$ cat src/rtl/fwd_stall_unit.sv
// Forwarding and stall resolution for the decode stage.
//
// Tracks, for each of NSTAGES producer stages downstream of D, which
// register the instruction there will write and how many cycles remain
// until its result can be forwarded (tnew). For every D-stage source
// operand it selects the youngest matching producer as the bypass source
// and raises stall_d when that producer cannot deliver in time. A
// multiply/divide busy counter adds a structural stall for instructions
// that use the MD unit.
//
// Ports:
//   clk, reset   clock and synchronous active-high reset
//   src_addr_d   NSRC packed 5-bit source register numbers
//   src_en_d     per-operand "actually read" flags
//   src_tuse_d   per-operand cycles until the value is consumed
//   dst_addr_d   destination register of the D instruction
//   dst_wen_d    D instruction writes the register file
//   dst_tnew_d   cycles after entering E until its result is forwardable
//   md_use_d     D instruction needs the MD unit or its results
//   md_start_e   E instruction starts a multiply/divide this cycle
//   flush_e      kill the instruction entering E
//   stall_d      hold PC and the D register
//   bubble_e     load a bubble into E
//   fwd_sel      per operand: 0 = register file, k = stage k
//   md_busy      MD counter is nonzero
module fwd_stall_unit #(
  parameter int unsigned NSTAGES = 3,
  parameter int unsigned NSRC    = 2,
  parameter int unsigned TW      = 2,
  parameter int unsigned MD_LAT  = 5,
  parameter int unsigned SELW    = $clog2(NSTAGES + 1)
) (
  input  logic                 clk,
  input  logic                 reset,
  input  logic [NSRC*5-1:0]    src_addr_d,
  input  logic [NSRC-1:0]      src_en_d,
  input  logic [NSRC*TW-1:0]   src_tuse_d,
  input  logic [4:0]           dst_addr_d,
  input  logic                 dst_wen_d,
  input  logic [TW-1:0]        dst_tnew_d,
  input  logic                 md_use_d,
  input  logic                 md_start_e,
  input  logic                 flush_e,
  output logic                 stall_d,
  output logic                 bubble_e,
  output logic [NSRC*SELW-1:0] fwd_sel,
  output logic                 md_busy
);

  localparam int unsigned CW = $clog2(MD_LAT + 1);

  // Scoreboard: one entry per producer stage, index 1 = E.
  logic          valid_q [1:NSTAGES];
  logic [4:0]    addr_q  [1:NSTAGES];
  logic [TW-1:0] tnew_q  [1:NSTAGES];
  logic          valid_d [1:NSTAGES];
  logic [4:0]    addr_d  [1:NSTAGES];
  logic [TW-1:0] tnew_d  [1:NSTAGES];

  logic [CW-1:0] md_cnt_q, md_cnt_d;

  // Per-operand youngest-match results.
  logic            hit_c  [NSRC];
  logic [SELW-1:0] hitk_c [NSRC];
  logic [TW-1:0]   hitt_c [NSRC];
  logic [NSRC-1:0] data_haz;
  logic            md_haz;

  assign md_busy  = (md_cnt_q != '0);
  assign md_haz   = md_use_d && (md_busy || md_start_e);
  assign stall_d  = (|data_haz) || md_haz;
  assign bubble_e = stall_d || flush_e;

  // Youngest match: scan from the oldest stage down so the lowest k
  // that matches is the one left standing.
  always_comb begin
    fwd_sel  = '0;
    data_haz = '0;
    for (int unsigned i = 0; i < NSRC; i++) begin
      hit_c[i]  = 1'b0;
      hitk_c[i] = '0;
      hitt_c[i] = '0;
      for (int unsigned k = NSTAGES; k >= 1; k--) begin
        if (src_en_d[i] && valid_q[k] && (addr_q[k] == src_addr_d[5*i +: 5])) begin
          hit_c[i]  = 1'b1;
          hitk_c[i] = SELW'(k);
          hitt_c[i] = tnew_q[k];
        end
      end
      if (hit_c[i] && (hitt_c[i] == '0))
        fwd_sel[SELW*i +: SELW] = hitk_c[i];
      data_haz[i] = hit_c[i] && (hitt_c[i] > src_tuse_d[TW*i +: TW]);
    end
  end

  // Scoreboard next state: E takes the D instruction or a bubble;
  // later stages shift unconditionally with tnew counting down to 0.
  always_comb begin
    valid_d[1] = dst_wen_d && (dst_addr_d != 5'd0) && !bubble_e;
    addr_d[1]  = dst_addr_d;
    tnew_d[1]  = dst_tnew_d;
    for (int unsigned k = 2; k <= NSTAGES; k++) begin
      valid_d[k] = valid_q[k-1];
      addr_d[k]  = addr_q[k-1];
      tnew_d[k]  = (tnew_q[k-1] == '0) ? '0 : tnew_q[k-1] - 1'b1;
    end
  end

  // A start always reloads, including while already busy.
  always_comb begin
    if (md_start_e)
      md_cnt_d = CW'(MD_LAT);
    else if (md_cnt_q != '0)
      md_cnt_d = md_cnt_q - 1'b1;
    else
      md_cnt_d = '0;
  end

  always_ff @(posedge clk) begin
    if (reset) begin
      for (int unsigned k = 1; k <= NSTAGES; k++) begin
        valid_q[k] <= 1'b0;
        addr_q[k]  <= '0;
        tnew_q[k]  <= '0;
      end
      md_cnt_q <= '0;
    end else begin
      for (int unsigned k = 1; k <= NSTAGES; k++) begin
        valid_q[k] <= valid_d[k];
        addr_q[k]  <= addr_d[k];
        tnew_q[k]  <= tnew_d[k];
      end
      md_cnt_q <= md_cnt_d;
    end
  end

endmodule

$ cat config.mk
export PLATFORM = ihp-sg13g2
export DESIGN_NAME = fwd_stall_unit
export DESIGN_NICKNAME = d
export VERILOG_FILES = /design/src/rtl/fwd_stall_unit.sv
export SDC_FILE = /design/constraint.sdc
export NUM_CORES = 1
export LEC_CHECK = 0
export ABC_AREA = 1
export BUFFER_PORTS_ARGS = -buffer_cell sg13g2_buf_4
export CORE_MARGIN = 30
export CORE_UTILIZATION = 35
export CTS_BUF_LIST = sg13g2_buf_2
export DETAILED_ROUTE_END_ITERATION = 10
export PLACE_DENSITY = 0.61
export SLEW_MARGIN = 20
export SYNTH_ARGS = -nofsm -noshare
export SYNTH_HDL_FRONTEND = slang
export SYNTH_SLANG_ARGS = --single-unit
$ cat constraint.sdc
create_clock -name clk -period 1.16 [get_ports clk]
set_clock_uncertainty 0.15 [all_clocks]
set_input_delay 0.058 -clock clk [delete_from_list [all_inputs] [get_ports clk]]
set_output_delay 0.058 -clock clk [all_outputs]
set_load 0.02 [all_outputs]
$ cat ihp-sg13g2_excerpts/config.mk
# Excerpt of ihp-sg13g2/config.mk
# A value set with ?= is a default, which the design's own settings replace.
export DONT_USE_CELLS += \
sg13g2_lgcp_1 \
sg13g2_sighold \
sg13g2_slgcp_1 \
sg13g2_dfrbp_2
export CORE_MARGIN ?= 17.5
export PLACE_DENSITY ?= 0.65
export MIN_ROUTING_LAYER    ?= Metal2
export MAX_ROUTING_LAYER    ?= Metal5
$ cat ihp-sg13g2_excerpts/tech.lef
# Excerpt of ihp-sg13g2/lef/sg13g2_tech.lef
LAYER Metal1
  TYPE ROUTING ;
  DIRECTION HORIZONTAL ;
  PITCH 0.42 ;
  WIDTH 0.16 ;
END Metal1
LAYER Metal2
  TYPE ROUTING ;
  DIRECTION VERTICAL ;
  PITCH 0.48 ;
  WIDTH 0.20 ;
END Metal2
LAYER Metal3
  TYPE ROUTING ;
  DIRECTION HORIZONTAL ;
  PITCH 0.42 ;
  WIDTH 0.20 ;
END Metal3
LAYER Metal4
  TYPE ROUTING ;
  DIRECTION VERTICAL ;
  PITCH 0.48 ;
  WIDTH 0.20 ;
END Metal4
LAYER Metal5
  TYPE ROUTING ;
  DIRECTION HORIZONTAL ;
  PITCH 0.42 ;
  WIDTH 0.20 ;
END Metal5
# Excerpt of ihp-sg13g2/lef/sg13g2_stdcell.lef
SITE CoreSite
  CLASS CORE ;
  SIZE 0.48 BY 3.78 ;
END CoreSite
$ cat ihp-sg13g2_excerpts/setRC.tcl
# Excerpt of ihp-sg13g2/setRC.tcl
# Resistance in kohm and capacitance in pF, per um of wire. Final timing uses extracted values instead.
set_layer_rc -layer Metal2 -resistance 2.53519E-03 -capacitance 1.69121E-04
set_layer_rc -layer Metal3 -resistance 1.54329E-03 -capacitance 1.82832E-04
set_layer_rc -layer Metal4 -resistance 6.31424E-04 -capacitance 1.66454E-04
set_layer_rc -layer Metal5 -resistance 6.84051E-04 -capacitance 8.57431E-05
set_wire_rc -signal -resistance 2.07259E-03 -capacitance 1.73072E-04
set_wire_rc -clock -resistance 2.48603E-03 -capacitance 1.44812E-04
$ cat ihp-sg13g2_excerpts/cells.lib
/* Excerpt of the cell library that the flow read, with its values unchanged. Cells: for some kinds
   of gate, the type with the most instances after synthesis. It also covers part of the worst setup
   path after layout. Delay tables are given for some arcs of that path, cut to the rows and columns
   near its slews and loads. Of an arc's conditions, only those that set its delay on the path are
   kept. Further tables are examples, with their first few index points only. Other cells,
   attributes and tables are omitted. */
/* ihp-sg13g2/lib/sg13g2_stdcell_typ_1p20V_25C.lib */
library (sg13g2_stdcell_typ_1p20V_25C) {
  delay_model : table_lookup;
  capacitive_load_unit (1,pf);
  leakage_power_unit : "1pW";
  time_unit : "1ns";
  voltage_unit : "1V";
  nom_temperature : 25;
  nom_voltage : 1.2;
  operating_conditions (sg13g2_stdcell_typ_1p20V_25C) {
    process : 1;
    temperature : 25;
    voltage : 1.2;
  }
  lu_table_template (TIMING_DELAY_7x7ds1) {
    variable_1 : input_net_transition;
    variable_2 : total_output_net_capacitance;
  }
  power_lut_template (passive_POWER_7x1ds1) {
    variable_1 : input_transition_time;
  }
  cell (sg13g2_a21o_1) {
    area : 12.7008;
    pin (X) {
      direction : "output";
      function : "((A1*A2)+B1)";
      timing () {
        related_pin : "B1";
        timing_sense : positive_unate;
        timing_type : combinational;
        when : "(A1 * !A2)";
        cell_fall (TIMING_DELAY_7x7ds1) {
          index_1 ("0.0186, 0.0966");
          index_2 ("0.001, 0.0234");
          values ( \
            "0.0901402, 0.154753", \
            "0.12255, 0.187535" \
          );
        }
      }
    }
    pin (A1) {
      direction : "input";
      capacitance : 0.00271758;
    }
    pin (A2) {
      direction : "input";
      capacitance : 0.00280734;
    }
    pin (B1) {
      direction : "input";
      capacitance : 0.00263163;
    }
  }
  cell (sg13g2_and2_1) {
    area : 9.072;
    pin (X) {
      direction : "output";
      function : "(A*B)";
      timing () {
        related_pin : "A";
        timing_sense : positive_unate;
        timing_type : combinational;
        cell_fall (TIMING_DELAY_7x7ds1) {
          index_1 ("0.0186, 0.0966");
          index_2 ("0.001, 0.0234");
          values ( \
            "0.0563805, 0.112298", \
            "0.0899375, 0.147249" \
          );
        }
      }
    }
    pin (A) {
      direction : "input";
      capacitance : 0.00254256;
    }
    pin (B) {
      direction : "input";
      capacitance : 0.00253612;
    }
  }
  cell (sg13g2_buf_1) {
    area : 7.2576;
    pin (X) {
      direction : "output";
      function : "A";
      timing () {
        related_pin : "A";
        timing_sense : positive_unate;
        timing_type : combinational;
        cell_fall (TIMING_DELAY_7x7ds1) {
          index_1 ("0.0186, 0.0966, 0.174");
          index_2 ("0.001, 0.0234");
          values ( \
            "0.0526983, 0.107891", \
            "0.0854813, 0.142136", \
            "0.105421, 0.163464" \
          );
        }
      }
    }
    pin (A) {
      direction : "input";
      capacitance : 0.00226339;
    }
  }
  cell (sg13g2_dfrbpq_1) {
    area : 48.9888;
    cell_leakage_power : 510.516;
    pin (Q) {
      direction : "output";
      function : "IQ";
    }
    pin (CLK) {
      direction : "input";
      capacitance : 0.00276968;
      internal_power () {
        rise_power (passive_POWER_7x1ds1) {
          index_1 ("0.0186, 0.0966, 0.174");
          values ( \
            "0.0110468, 0.0106605, 0.0106869" \
          );
        }
      }
    }
    pin (D) {
      direction : "input";
      capacitance : 0.00141962;
    }
    pin (RESET_B) {
      direction : "input";
      capacitance : 0.00508666;
    }
    ff (IQ,IQN) {
      clear : "RESET_B'";
      clocked_on : "CLK";
      next_state : "D";
    }
  }
  cell (sg13g2_dfrbpq_2) {
    area : 50.8032;
    pin (Q) {
      direction : "output";
      function : "IQ";
      timing () {
        related_pin : "CLK";
        timing_sense : non_unate;
        timing_type : rising_edge;
        cell_fall (TIMING_DELAY_7x7ds1) {
          index_1 ("0.0186, 0.0966");
          index_2 ("0.001, 0.0468");
          values ( \
            "0.166796, 0.229169", \
            "0.204373, 0.266674" \
          );
        }
      }
    }
    pin (CLK) {
      direction : "input";
      capacitance : 0.00277906;
    }
    pin (D) {
      direction : "input";
      capacitance : 0.00142328;
    }
    pin (RESET_B) {
      direction : "input";
      capacitance : 0.00513072;
    }
    ff (IQ,IQN) {
      clear : "RESET_B'";
      clocked_on : "CLK";
      next_state : "D";
    }
  }
  cell (sg13g2_inv_1) {
    area : 5.4432;
    cell_leakage_power : 63.0032;
    pin (Y) {
      direction : "output";
      function : "!(A)";
    }
    pin (A) {
      direction : "input";
      capacitance : 0.00286745;
    }
  }
  cell (sg13g2_nand2_1) {
    area : 7.2576;
    cell_leakage_power : 81.2456;
    pin (Y) {
      direction : "output";
      function : "!(A*B)";
    }
    pin (A) {
      direction : "input";
      capacitance : 0.00288593;
    }
    pin (B) {
      direction : "input";
      capacitance : 0.00297812;
    }
  }
  cell (sg13g2_nand3_1) {
    area : 9.072;
    pin (Y) {
      direction : "output";
      function : "!(A*B*C)";
      timing () {
        related_pin : "B";
        timing_sense : negative_unate;
        timing_type : combinational;
        cell_rise (TIMING_DELAY_7x7ds1) {
          index_1 ("0.0186, 0.0966");
          index_2 ("0.001, 0.0234");
          values ( \
            "0.0295372, 0.0930953", \
            "0.057047, 0.136423" \
          );
        }
      }
    }
    pin (A) {
      direction : "input";
      capacitance : 0.00287977;
    }
    pin (B) {
      direction : "input";
      capacitance : 0.00300949;
    }
    pin (C) {
      direction : "input";
      capacitance : 0.00297917;
    }
  }
  cell (sg13g2_nor2_1) {
    area : 7.2576;
    cell_leakage_power : 82.9235;
    pin (Y) {
      direction : "output";
      function : "!(A+B)";
    }
    pin (A) {
      direction : "input";
      capacitance : 0.00304068;
    }
    pin (B) {
      direction : "input";
      capacitance : 0.00291906;
    }
  }
  cell (sg13g2_nor3_2) {
    area : 16.3296;
    pin (Y) {
      direction : "output";
      function : "!(A+B+C)";
      timing () {
        related_pin : "C";
        timing_sense : negative_unate;
        timing_type : combinational;
        cell_rise (TIMING_DELAY_7x7ds1) {
          index_1 ("0.0186, 0.0966, 0.174");
          index_2 ("0.001, 0.0468, 0.078");
          values ( \
            "0.0462979, 0.253526, 0.390759", \
            "0.0695274, 0.282839, 0.420789", \
            "0.0837911, 0.313448, 0.451341" \
          );
        }
      }
    }
    pin (A) {
      direction : "input";
      capacitance : 0.00575969;
    }
    pin (B) {
      direction : "input";
      capacitance : 0.0057518;
    }
    pin (C) {
      direction : "input";
      capacitance : 0.00557185;
    }
  }
}
# [After elaboration in Yosys (flattened, before gate mapping)]
# Memory sizes are Yosys's and may differ from the RTL's.
# Index checks and enable logic that the tools add are counted.
[word_totals] out_inout_bits=7 mem_bits_ro=0 in_bits=29 reg_bits=3 latchBits=0 ramBits=24 elab_cells=93 mem_count=3
[mem_list] name="addr_q" depth=3 width=5 rd=3 rd_ports_with_merged_regs=0 wr=3 line_no="54" rtl="logic [4:0] addr_q [1:NSTAGES];"
[mem_list] name="tnew_q" depth=3 width=2 rd=3 rd_ports_with_merged_regs=0 wr=3 line_no="55" rtl="logic [TW-1:0] tnew_q [1:NSTAGES];"
[mem_list] name="valid_q" depth=3 width=1 rd=3 rd_ports_with_merged_regs=0 wr=3 line_no="53" rtl="logic valid_q [1:NSTAGES];"
[op_classes] multipliers=0 mux=36 shifts=0 order_cmp=2 n_addsub=3 bitwise=10 n_div=0 n_eq_ne=6 reduce_logical=31
[ops] operator="2-bit two-way mux" n=19
[ops] operator="5-bit equality test" n=6
[ops] operator="1-bit logical AND" n=19
[ops] operator="5-bit two-way mux" n=3
[ops] operator="1-bit two-way mux" n=12
[ops] operator="1-bit OR" n=9
[ops] operator="2-bit logical NOT" n=4
[ops] operator="3-bit two-way mux" n=2
[ops] operator="5-bit nonzero test" n=1
[ops] operator="2-bit > comparator" n=2
[ops] operator="2-bit by 1-bit subtractor with 2-bit output (second input constant)" n=2
[ops] operator="1-bit logical OR" n=3
[ops] operator="3-bit nonzero test" n=1
[ops] operator="3-bit OR reduction" n=1
[ops] operator="3-bit by 1-bit subtractor with 3-bit output (second input constant)" n=1
[ops] operator="2-bit OR reduction" n=1
[ops] operator="1-bit logical NOT" n=1
[ops] operator="1-bit NOT" n=1

# [Longest topological paths before layout]
[logic_depth] depth_word=13 mapped_depth=13

# [Worst setup path after synthesis]
# Ideal clock, no wire load.
[synth_timing] path_type="register to register" startpoint="register addr_q[0][7] (netlist name)" endpoint="register valid_q[0][1] (netlist name)" setup_ps=128 arrival_ps=1042 required_time_ps=882 stages_incl_launch_ff=12 path_buffers=1 setup_slack_ps=-160 path_cell_list="dfrbpq_1 xnor2_1 nand2_1 nor2_1 and2_1 buf_4 nand2_2 nand2_1 nand2_1 nand2_2 nand3_1 nor2b_2"

# [The excerpt's cells in the synthesized netlist]
[synth_cell_usage] cell_type="nand2_1" n=49 area_um2=355.6
[synth_cell_usage] cell_type="nor2_1" n=29 area_um2=210.5
[synth_cell_usage] cell_type="dfrbpq_1" n=27 area_um2=1322.7
[synth_cell_usage] cell_type="inv_1" n=23 area_um2=125.2
[synth_cell_usage] cell_type="nand3_1" n=12 area_um2=108.9
[synth_cell_usage] cell_type="and2_1" n=2 area_um2=18.1
[synth_cell_usage] cell_type="buf_1" n=2 area_um2=14.5
[synth_cell_usage] cell_type="nor3_2" n=1 area_um2=16.3
[synth_cell_usage] cell_type="a21o_1" n=1 area_um2=12.7
[synth_cell_usage] cell_type="other types (16)" n=90 area_um2=956.2
[synth_cell_usage] cell_type="total" n=236 area_um2=3140.7

# [Slew, load and delay along the final worst setup path]
# With extracted wires. A load is pins plus wire; the timer also models wire resistance, so a delay can differ from the table's value at that load.
[layout_path_start] path_type="register to output" launch_clock_arrival_ns=0.2138
[layout_arcs] cell_type="dfrbpq_2" arc="CLK->Q" edge_in_out="rise->fall" input_wire_delay_ns=0.0000 input_transition_ns=0.0857 output_load_pF=0.0128 cell_delay_ns=0.2151
[layout_arcs] cell_type="buf_1" arc="A->X" edge_in_out="fall->fall" input_wire_delay_ns=0.0002 input_transition_ns=0.0329 output_load_pF=0.0067 cell_delay_ns=0.0728
[layout_arcs] cell_type="nand2_2" arc="B->Y" edge_in_out="fall->rise" input_wire_delay_ns=0.0001 input_transition_ns=0.0303 output_load_pF=0.0076 cell_delay_ns=0.0382
[layout_arcs] cell_type="nand3_1" arc="A->Y" edge_in_out="rise->fall" input_wire_delay_ns=0.0001 input_transition_ns=0.0303 output_load_pF=0.0076 cell_delay_ns=0.0882
[layout_arcs] cell_type="nor2_2" arc="B->Y" edge_in_out="fall->rise" input_wire_delay_ns=0.0001 input_transition_ns=0.0845 output_load_pF=0.0125 cell_delay_ns=0.0892
[layout_arcs] cell_type="nand2_2" arc="A->Y" edge_in_out="rise->fall" input_wire_delay_ns=0.0002 input_transition_ns=0.0762 output_load_pF=0.0166 cell_delay_ns=0.0826
[layout_arcs] cell_type="nand3_1" arc="B->Y" edge_in_out="fall->rise" input_wire_delay_ns=0.0002 input_transition_ns=0.0676 output_load_pF=0.0091 cell_delay_ns=0.0734
[layout_arcs] cell_type="nand2_2" arc="A->Y" edge_in_out="rise->fall" input_wire_delay_ns=0.0001 input_transition_ns=0.0597 output_load_pF=0.0137 cell_delay_ns=0.0697
[layout_arcs] cell_type="and2_1" arc="A->X" edge_in_out="fall->fall" input_wire_delay_ns=0.0000 input_transition_ns=0.0570 output_load_pF=0.0043 cell_delay_ns=0.0811
[layout_arcs] cell_type="a21o_1" arc="B1->X" edge_in_out="fall->fall" input_wire_delay_ns=0.0000 input_transition_ns=0.0252 output_load_pF=0.0160 cell_delay_ns=0.1359
[layout_arcs] cell_type="nor3_2" arc="C->Y" edge_in_out="fall->rise" input_wire_delay_ns=0.0002 input_transition_ns=0.0651 output_load_pF=0.0073 cell_delay_ns=0.0889
[layout_arcs] cell_type="buf_4" arc="A->X" edge_in_out="rise->rise" input_wire_delay_ns=0.0001 input_transition_ns=0.0861 output_load_pF=0.0241 cell_delay_ns=0.1259
[layout_capture] arrival_ns=1.3768 required_time_ns=0.9520 setup_slack_ns=-0.4248

==> flow_summary.json <==
{
  "relSlewSlack": 0.936,
  "fmax_mhz": 631,
  "hold_viol": 0,
  "min_path_type": "input pin to register",
  "setup.worst_path.start": "addr_q[0][11]$_SDFF_PP0_",
  "grt_max_degree": 9,
  "path_delay_family": "simple AND/OR/NAND/NOR gates",
  "clkTransAtPathRegs_ps": 90,
  "grt_pass1_vias": 1716,
  "synthToLayoutAreaGrowth_pct": 42.9,
  "route.vias.total": 1600,
  "power.density_nw_per_um2": 423,
  "die_h_um": 155,
  "worst_path_largest_cell_delay_ps": 220,
  "nWellTaps": 0,
  "fillers": 547,
  "antenna_cells": 0,
  "peakVddDrop_mv": 5.14,
  "finalSetupViolations": 7,
  "drive_gt1_frac": 0.279,
  "crit_path_cell_trace": "buf_1 -> nand2_2 -> nand3_1 -> nor2_2 -> nand2_2 -> nand3_1 -> nand2_2 -> and2_1 -> a21o_1 -> nor3_2 -> buf_4",
  "layout_min_cycle_time_ps": 1580,
  "status": "complete, but fails checks",
  "worstMarginPinSlew_ps": 161,
  "grt_util_all_layers": 0.0399,
  "ios": 36,
  "cp_num_buf_inv": 2,
  "yosys_warnings": 4,
  "swShare": 0.179,
  "arrival_ps": 1380,
  "gp_congestion": 0.490,
  "core_sq_um": 8530,
  "grt_overflow": 0,
  "p_int_uw": 1560,
  "failed_checks": "negative setup slack",
  "finalCritPeriodShare": 1.37,
  "numCtsBuffers": 5,
  "synth_ff_type": "dfrbpq_1",
  "preCtsSetupSlack_ps": -216,
  "avgSynthCellArea_sq_um": 13.3,
  "cts_tree": "built",
  "wl_um": 6680,
  "yosys.cell_types.count": 25,
  "p_clk_frac": 0.171,
  "cp-start-kind": "register",
  "cp_common_cell": "nand2_2",
  "firstDrtPassIters": 4,
  "critical_path.max_fanout": 4,
  "path_class": "register to primary output",
  "min_from": "src_tuse_d[3]",
  "io_buffers": 35,
  "num_rows": 24,
  "grt_pass1_wl_um": 10600,
  "h-tree-depth": 2,
  "synth.most_common_cell": "nand2_1",
  "dp_hpwl_um": 5470,
  "p_comb_frac": 0.145,
  "slew_viol_final": 0,
  "wire_per_inst_um": 18.8,
  "synthTopCellsByArea": "dfrbpq_1, nand2_1, nor2_1, xnor2_1, nor2b_1",
  "yosys-top-cells-count": "nand2_1, nor2_1, dfrbpq_1, inv_1, nor2b_1",
  "setup_slack_ps": -425,
  "rsz0062_at_grt": "yes",
  "syn_area_sq_um": 3140,
  "die_area_sq_um": 23900,
  "clockBufferDepth": 2,
  "synth_top_area_share": 0.421,
  "required_ps": 950,
  "start_util": 0.368,
  "yosysTopAreaCell": "dfrbpq_1",
  "antenna_found_initial": 0,
  "power_leakage_uw": 0.272,
  "cts_root_buffer": "buf_2",
  "ys_seq_elements": 27,
  "ant_nets": 0,
  "slowest_stage": "dfrbpq_2",
  "seq_area_frac_synth": 0.421,
  "p_seq_frac": 0.684,
  "cap_violations": 0,
  "die_x_um": 155,
  "nets": 383,
  "drc": 0,
  "timing.rr.start": "addr_q[0][11]$_SDFF_PP0_",
  "total_power_uw": 1900,
  "synth_cells": 236,
  "worstSkewPairLatency_ps": 210,
  "viasPerCell": 4.51,
  "power_switching_uw": 339,
  "drv_fanout": 0,
  "placed_area_sq_um": 4050,
  "cts_sinks": 27,
  "dr.first_iter.drc_count": 38,
  "critPathCaptureType": "primary output",
  "fin_area_sq_um": 4490
}
[flip-flops by register name, indices dropped and copies added, names as in the netlist]
name	count
md_cnt_q	3
valid_q	3
addr_q	15
tnew_q	6
[area by class of cell]
| class | count | area [sq um] | area share |
|---|---|---|---|
| clock inverter | 1 | 5.44 | 0.00121 |
| tie | 27 | 196 | 0.0437 |
| sequential | 27 | 1340 | 0.298 |
| timing repair buffer | 89 | 1040 | 0.231 |
| multi-input combinational | 173 | 1650 | 0.369 |
| inverter | 31 | 191 | 0.0425 |
| clock buffer | 7 | 63.5 | 0.0142 |
[power by group through the flow]
stage	combinational, uW	clock, uW	sequential (uW)
2_1_floorplan	122	0	1330
3_3_place_gp	237	0	1330
3_5_place_dp	238	0	1330
4_1_cts	275	342	1300
5_1_grt	306	377	1300
6_report	275	324	1300
[per-stage QoR]
stage	util	setup TNS [ps]	std cells	hold slack, ps
after detailed placement	0.474	-1150	326	64.6
final	0.526	-2420	355	62.6
after CTS	0.519	-2720	356	80.5
after global placement	0.474	-968	326	62.5
after global routing	0.526	-3310	355	70.0
after floorplan	-	-177	262	-31.3
[cell families after synthesis]
logic type,after synthesis,synth area share
simple gates,143,0.384
other cells,1,0.00231
buf+inv,35,0.0734
compound gates,12,0.0358
xor+xnor,18,0.0832
flops,27,0.421
[metal layers]
| metal | vias to the layer above | routed length (um) | global-route usage |
|---|---|---|---|
| Metal1 | 950 | - | - |
| Metal2 | 633 | 3980 | 0.106 |
| Metal3 | 17 | 2600 | 0.0580 |
| Metal4 | 0 | 93 | 0.00114 |
| Metal5 | - | 0 | 0 |
[tightest hold or removal path: cells and delay by family]
family / cells / cell delay, ps
simple gates: 4 / 210
buf+inv: 2 / 140
[worst paths after layout]
path,to,slack [ps],cells after the start
setup / recovery,fwd_sel[1],-420,11
hold / removal,valid_q[0][1]$_SDFF_PP0_,60,6
setup reg to reg,valid_q[0][1]$_SDFF_PP0_,-250,13
hold reg to reg,tnew_q[0][6]$_SDFF_PP0_,120,1
[timing repair]
action	4_1_cts	5_1_grt
setup endpoints to repair	7	7
pin swaps	9	16
endpoints found under the hold margin	19	1
hold buffers	11	1
setup buffers	11	1
resized for setup	10	15
[layout by cell type, fill, tap and decap left out]
cell,count
a21o_1,1
a21oi_1,7
a21oi_2,2
and2_1,1
and2_2,1
buf_1,41
buf_2,8
buf_4,32
buf_8,3
dfrbpq_1,18
dfrbpq_2,9
dlygate4sd3_1,12
inv_1,22
inv_2,9
inv_4,1
nand2_1,43
nand2_2,18
nand2b_1,3
nand3_1,12
nand3b_1,1
nor2_1,22
nor2_2,11
nor2b_1,16
nor2b_2,2
nor3_1,8
nor3_2,3
nor4_1,2
o21ai_1,2
tiehi,27
xnor2_1,11
xor2_1,7
Note: power is estimated with default switching activity, not from simulation.
